--- config.mk ---
export PLATFORM = asap7
export DESIGN_NAME = msrv32_reg_file_sb
export DESIGN_NICKNAME = d
export VERILOG_FILES = /design/src/rtl/msrv32_rf_pkg.sv /design/src/rtl/msrv32_rf_read_port.sv /design/src/rtl/msrv32_reg_file_sb.sv
export SDC_FILE = /design/constraint.sdc
export NUM_CORES = 2
export LEC_CHECK = 0
export BUFFER_PORTS_ARGS = -buffer_cell BUFx2_ASAP7_75t_R
export CORE_AREA = 2.5 2.5 68.5 68.7
export CORNER = TC
export DETAILED_ROUTE_END_ITERATION = 10
export DIE_AREA = 0 0 71 71.2
export GPL_TIMING_DRIVEN = 0
export SLEW_MARGIN = 15
export SYNTH_ARGS = -nofsm -noshare
export SYNTH_HDL_FRONTEND = slang
export SYNTH_SLANG_ARGS = --single-unit
--- constraint.sdc ---
# times in ps, capacitances in fF
create_clock -name ms_riscv32_mp_clk_in -period 444 [get_ports ms_riscv32_mp_clk_in]
set_input_delay 44.4 -clock ms_riscv32_mp_clk_in [delete_from_list [all_inputs] [get_ports ms_riscv32_mp_clk_in]]
set_output_delay 44.4 -clock ms_riscv32_mp_clk_in [all_outputs]
set_load 1 [all_outputs]
--- src/rtl/msrv32_rf_pkg.sv ---
// Shared definitions for the msrv32 register file with scoreboard:
// FSM state encoding, default sizes and writeback port indices.
package msrv32_rf_pkg;

    // Default data width and register count.
    localparam int XLEN_DEF  = 32;
    localparam int NREGS_DEF = 32;

    // Number of writeback ports and their roles.
    localparam int NWP     = 2;
    localparam int WB_ALU  = 0;
    localparam int WB_LOAD = 1;

    // Array state: sweeping zeroes into the array, or normal operation.
    typedef enum logic {
        RF_CLEAR = 1'b0,
        RF_RUN   = 1'b1
    } rf_state_e;

endpackage

--- src/rtl/msrv32_rf_read_port.sv ---
// One combinational read path of the register file: zero-detect on x0,
// priority bypass from the two writeback ports (load over ALU), and
// pending-write flag forwarding that agrees with the data bypass.
module msrv32_rf_read_port
    import msrv32_rf_pkg::*;
#(
    parameter int XLEN = XLEN_DEF,
    parameter int AW   = 5
) (
    input  logic                run,
    input  logic [AW-1:0]       rs_addr,
    input  logic [XLEN-1:0]     stored_data,
    input  logic                stored_busy,
    input  logic [NWP-1:0]      wr_eff,
    input  logic [NWP*AW-1:0]   wr_addr,
    input  logic [NWP*XLEN-1:0] wr_data,
    output logic [XLEN-1:0]     rs_data,
    output logic                rs_busy
);

    logic hit_alu;
    logic hit_load;

    // wr_eff is already qualified with RUN and a non-zero address.
    assign hit_alu  = wr_eff[WB_ALU]  && (wr_addr[WB_ALU*AW  +: AW] == rs_addr);
    assign hit_load = wr_eff[WB_LOAD] && (wr_addr[WB_LOAD*AW +: AW] == rs_addr);

    // Select read data and busy: x0 and CLEAR read as zero, load bypass beats ALU bypass.
    always_comb begin
        // NOTE: outputs get a default first so every path assigns them and no latch is inferred.
        rs_data = '0;
        rs_busy = 1'b0;
        if (run && (rs_addr != '0)) begin
            if (hit_load) begin
                rs_data = wr_data[WB_LOAD*XLEN +: XLEN];
            end else if (hit_alu) begin
                rs_data = wr_data[WB_ALU*XLEN +: XLEN];
            end else begin
                rs_data = stored_data;
                rs_busy = stored_busy;
            end
        end
    end

endmodule

--- src/rtl/msrv32_reg_file_sb.sv ---
// msrv32 integer register file: NRD combinational read ports, two writeback
// ports (ALU, load) with write-through bypass, a per-register pending-write
// scoreboard, and a one-register-per-cycle clear sweep after reset or on request.
module msrv32_reg_file_sb
    import msrv32_rf_pkg::*;
#(
    parameter int  XLEN  = XLEN_DEF,
    parameter int  NREGS = NREGS_DEF,
    parameter int  NRD   = 2,
    localparam int AW    = $clog2(NREGS)
) (
    input  logic                ms_riscv32_mp_clk_in,
    input  logic                ms_riscv32_mp_rst_n_in,
    input  logic                clear_req_in,
    output logic                rf_ready_out,
    input  logic [NRD*AW-1:0]   rs_addr_in,
    output logic [NRD*XLEN-1:0] rs_data_out,
    output logic [NRD-1:0]      rs_busy_out,
    input  logic [NWP-1:0]      wr_en_in,
    input  logic [NWP*AW-1:0]   wr_addr_in,
    input  logic [NWP*XLEN-1:0] wr_data_in,
    input  logic                issue_en_in,
    input  logic [AW-1:0]       issue_rd_in
);

    rf_state_e        state;
    logic [AW-1:0]    clr_idx;
    logic [NREGS-1:0] busy;
    logic [XLEN-1:0]  regs [NREGS];
    logic             run;
    logic [NWP-1:0]   wr_eff;

    assign run          = (state == RF_RUN);
    assign rf_ready_out = run;

    // A write is effective only in RUN and only to a non-zero register.
    for (genvar p = 0; p < NWP; p++) begin : g_wr_eff
        assign wr_eff[p] = run && wr_en_in[p] && (wr_addr_in[p*AW +: AW] != '0);
    end

    // Clear FSM: sweep clr_idx over every register, then run until a clear request.
    always_ff @(posedge ms_riscv32_mp_clk_in or negedge ms_riscv32_mp_rst_n_in) begin
        // NOTE: sequential state uses non-blocking assignments so every block sees pre-edge values.
        if (!ms_riscv32_mp_rst_n_in) begin
            state   <= RF_CLEAR;
            clr_idx <= '0;
        end else if (state == RF_CLEAR) begin
            if (clear_req_in) begin
                clr_idx <= '0;
            end else if (clr_idx == AW'(NREGS - 1)) begin
                state   <= RF_RUN;
                clr_idx <= '0;
            end else begin
                clr_idx <= clr_idx + AW'(1);
            end
        end else if (clear_req_in) begin
            state   <= RF_CLEAR;
            clr_idx <= '0;
        end
    end

    // Storage: zero one register per cycle while clearing, otherwise apply writebacks.
    always_ff @(posedge ms_riscv32_mp_clk_in) begin
        // NOTE: the array has no reset; the clear sweep zeroes it, so it can map onto plain RAM.
        if (state == RF_CLEAR) begin
            regs[clr_idx] <= '0;
        end else begin
            // Load port is applied last so it wins a same-address collision.
            for (int p = 0; p < NWP; p++) begin
                if (wr_eff[p]) begin
                    regs[wr_addr_in[p*AW +: AW]] <= wr_data_in[p*XLEN +: XLEN];
                end
            end
        end
    end

    // Scoreboard: writebacks clear pending bits, issue sets one; issue applied last wins.
    always_ff @(posedge ms_riscv32_mp_clk_in or negedge ms_riscv32_mp_rst_n_in) begin
        if (!ms_riscv32_mp_rst_n_in) begin
            busy <= '0;
        end else if (!run || clear_req_in) begin
            busy <= '0;
        end else begin
            for (int p = 0; p < NWP; p++) begin
                if (wr_eff[p]) begin
                    busy[wr_addr_in[p*AW +: AW]] <= 1'b0;
                end
            end
            if (issue_en_in && (issue_rd_in != '0)) begin
                busy[issue_rd_in] <= 1'b1;
            end
        end
    end

    // One read path per port.
    for (genvar k = 0; k < NRD; k++) begin : g_rd
        logic [AW-1:0] addr;
        assign addr = rs_addr_in[k*AW +: AW];

        msrv32_rf_read_port #(
            .XLEN (XLEN),
            .AW   (AW)
        ) u_rd (
            .run         (run),
            .rs_addr     (addr),
            .stored_data (regs[addr]),
            .stored_busy (busy[addr]),
            .wr_eff      (wr_eff),
            .wr_addr     (wr_addr_in),
            .wr_data     (wr_data_in),
            .rs_data     (rs_data_out[k*XLEN +: XLEN]),
            .rs_busy     (rs_busy_out[k])
        );
    end

endmodule

==> reports/qor.csv <==
stage,metric,value,unit
logic_synthesis,Synth area leader,DFFHQNx1,
job,maxcap violations,0,
sta,"Slew Viols, Final",0,
route,remaining design rule violation count,0,
power_and_ir_drop,P_int,6.022,mW
logic_synthesis,Mapped Cells,9458,
power_and_ir_drop,PwrDens,7253,nW/um^2
sta,Final setup violation count,87,
route,drt pass-1 iters,6,
layout,most frequent cells in the layout,"AO21x1 (1,425), NAND2x1 (1,101), DFFHQNx1 (1,023)",
cts,CTS H-tree lvls,3,
logic_synthesis,#FFs+latches synth,1062,
layout,P&R area growth vs syn,9.513,%
worst_setup_path,WS Path Type,input pin to output port,
min_path,worst hold start,wr_data_in[44],
min_path,HP Class,input pin to register,
layout,diode count,0,
worst_setup_path,"Req. time, crit path",400,ps
route,Via Count,113200,
route,WL M4,15260,um
route,via density per instance,10.64,
layout,fraction of layout cells with a size suffix above 1,0.4007,
power_and_ir_drop,leakage,1242,nW
floorplanning,core area,4344,sq um
sta,Tmin final,507.7,ps
sta,Fmax,1970,MHz
cts,Clock Path Buffers,3,
grt,remaining global-route overflow,0,
layout,fin nets,9952,
placement,Inst Count DP,10380,
logic_synthesis,area share of xor/xnor cells in the synthesized design,0.003258,
logic_synthesis,Synth Warn #,1,
worst_setup_path,crit path DAT,463,ps
placement,routability cong.,0.8536,
grt,largest net degree at the start of global routing,39,
layout,Util after Layout,0.2731,
power_and_ir_drop,Sw Share,0.2998,
sta,worst setup margin,-63.66,ps
cts,Num CTS Buffers,66,
grt,vias in the first global route,82880,
logic_synthesis,Area contributors post-synth,"DFFHQNx1 (28%), AO21x1 (12%), OA211x2 (10%)",
grt,Total GRT Usage,0.1439,
sta,Final Hold Vio Count,0,
logic_synthesis,"Distinct cells, synth",40,
route,DRT Wirelength,64630,um
power_and_ir_drop,switching pwr,2.579,mW
worst_setup_path,delay of the slowest critical-path stage,54,ps
sta,setup TNS,-2997,ps
sta,final worst path period share,1.143,
sta,RSZ-0062 raised after global routing,true,
route,wire length per cell,6.074,um
floorplanning,Std-Cell Rows,244,
route,length of routed wiring on M2,17500,um
status,status,finished with violations,
logic_synthesis,ys flop type,DFFHQNx1,
floorplanning,Die Span Y,71.20,um
layout,Non-Filler Instances,10640,
sta,worst hold slack,10.13,ps
status,failing checks,negative setup slack,
cts,worst skew pair latency,104,ps
logic_synthesis,post-synthesis compound-gate area fraction,0.3532,
placement,Setup Slack @ Placement,-160.1,ps
worst_setup_path,slowest cell on the critical path,AO222x2,
logic_synthesis,post-synthesis adder-cell area fraction,0,
sta,Worst-Margin Slew,216.7,ps
worst_setup_path,Crit path top cell by count,BUFx3,
layout,"most common cell after layout, fill and taps aside",AO21x1,
power_and_ir_drop,maximum VDD drop,3.946,mV
worst_setup_path,reg2reg start,rf_ready_out,
cts,clk root buf,BUFx16f,
worst_setup_path,crit path launch,rs_addr_in[6],
logic_synthesis,main combinational cell family by area after synthesis,compound AO/OA/AOI/OAI gates,
route,WL M3,24620,um
sta,relative slew slack,0.3227,
logic_synthesis,post-synth top area share,0.2757,
logic_synthesis,Netlist Area Pre-Place,1083,sq um
worst_setup_path,CP Cell Sequence,BUFx3 -> BUFx12f -> BUFx6f -> BUFx4f -> AOI211x1 -> OR4x1 -> OA21x2 -> AO21x1 -> AO222x2 -> BUFx3,
power_and_ir_drop,Seq pwr share,0.423,
sta,Fin Clk Skew,9.559,ps
cts,CTS Sinks,1062,
grt,first-pass GRT wire length,78610,um
power_and_ir_drop,Comb pwr share,0.224,
cts,CTS tree,built,
floorplanning,Die X-Extent,71,um
placement,Post-DP HPWL,50400,um
floorplanning,IO Count,162,
worst_setup_path,worst-path fanout max,10,
cts,Clock Pin Slew Worst Setup and Hold Paths,17,ps
route,number of DRC violations after detailed-routing iteration 0,4167,
worst_setup_path,Crit. End Element,output port,
placement,input/output buffers,149,
logic_synthesis,simple-gate share of the synthesized area,0.2557,
logic_synthesis,"Seq/Total Area, Yosys",0.2890,
worst_setup_path,type of origin of the critical path,input pin,
logic_synthesis,Avg Inst Size Synth,0.1145,sq um
floorplanning,starting density of the core,0.2493,
power_and_ir_drop,Clock power frac,0.352,
route,post-route ant nets,0,
logic_synthesis,asr flop ratio synth,0.03578,
floorplanning,Die ar.,5055,sq um
-- power by group through the flow --
stage / Clock (mW) / Sequential, mW / Combinational (mW)
CTS: 2.97 / 3.64 / 1.81
global route: 3.06 / 3.65 / 1.91
finish: 3.03 / 3.64 / 1.93
floorplan: 0 / 3.67 / 1.31
detailed placement: 0 / 3.73 / 1.77
global placement: 0 / 3.73 / 1.76
-- cell families (layout without fill, tap and decap cells) --
kind of cell,count (synthesis),in the layout
DFF,1062,1062
buffers and inverters,1681,2091
and+or+nand+nor,3138,3138
AOI/OAI and AO/OA,3554,3554
other,1,38
xor gates and xnor gates,22,22
-- layout make-up --
cell class | count | area (sq um)
tap | 734 | 21.40
clock inverter | 9 | 1.312
tie | 38 | 1.662
buffer | 1021 | 88.88
fill | 19780 | 3158
sequential | 1062 | 313.0
multi-input combinational | 6714 | 666.5
inverter | 654 | 28.84
timing repair buffer | 300 | 27.85
clock buffer | 107 | 36.67
-- sequential cells by signal, summed over array words and instances (netlist names) --
register / cells
regs: 1024
clr_idx: 5
busy: 32
rf_ready_out: 1
-- per-stage QoR --
step / instance area, sq um / total power [mW]
2_1_floorplan: 1085 / 4.978
3_3_place_gp: 1117 / 5.493
3_5_place_dp: 1117 / 5.500
4_1_cts: 1176 / 8.421
5_1_grt: 1186 / 8.616
6_report: 1186 / 8.602
-- worst max-delay path, delay by kind of cell --
family	cells	cell delay (ps)
buffers and inverters	5	172
AND/OR/NAND/NOR	1	49
AO/OA/AOI/OAI	4	148
-- cell usage after synthesis, types with 12 or more instances --
cell and instances:
AND4x1 21, AO22x1 44, INVx1 654, OA211x2 951, BUFx2 932, OAI21x1 27
XNOR2x2 17, BUFx6f 31, AO221x1 46, AO32x1 122, OA222x2 168, OA22x2 25
OR3x1 197, OA33x2 14, AO21x2 97, DFFASRHQNx1 38, OR2x2 77, AOI22x1 12
AO21x1 1460, BUFx3 51, NAND2x1 1103, AOI21x1 191, AND3x1 80, OA21x2 331
AOI211x1 52, NOR2x1 817, DFFHQNx1 1024, AND2x2 730, OR4x1 98
-- layer usage --
layer  GRT usage  vias up  part of all wire
M7      0.001937        -            0.0038
M6      0.004978       81             0.013
M5       0.07928      653             0.095
M4        0.1249     3428              0.24
M3        0.2377    15970              0.38
M2        0.2736    59510              0.27
M1             -    33580                 -
-- final timing paths --
check	cells past startpoint	end	slack (ps)
min in group asynchronous	4	clr_idx[0]	11
setup / recovery	10	rs_data_out[63]	-64
setup reg to reg	12	regs[26][29]	-7
max in group asynchronous	4	busy[12]	380
hold / removal	4	regs[6][12]	10
hold reg to reg	1	regs[5][9]	53
-- what timing repair did --
item | CTS | global route
setup buffers | 73 | 29
hold buffers | 38 | 0
endpoints found under the hold margin | 105 | 0
endpoints found under the setup margin | 608 | 351
gates cloned | 4 | 7
resized for setup | 416 | 278
pin swaps | 107 | 78
Note: power is estimated with default switching activity, not from simulation.
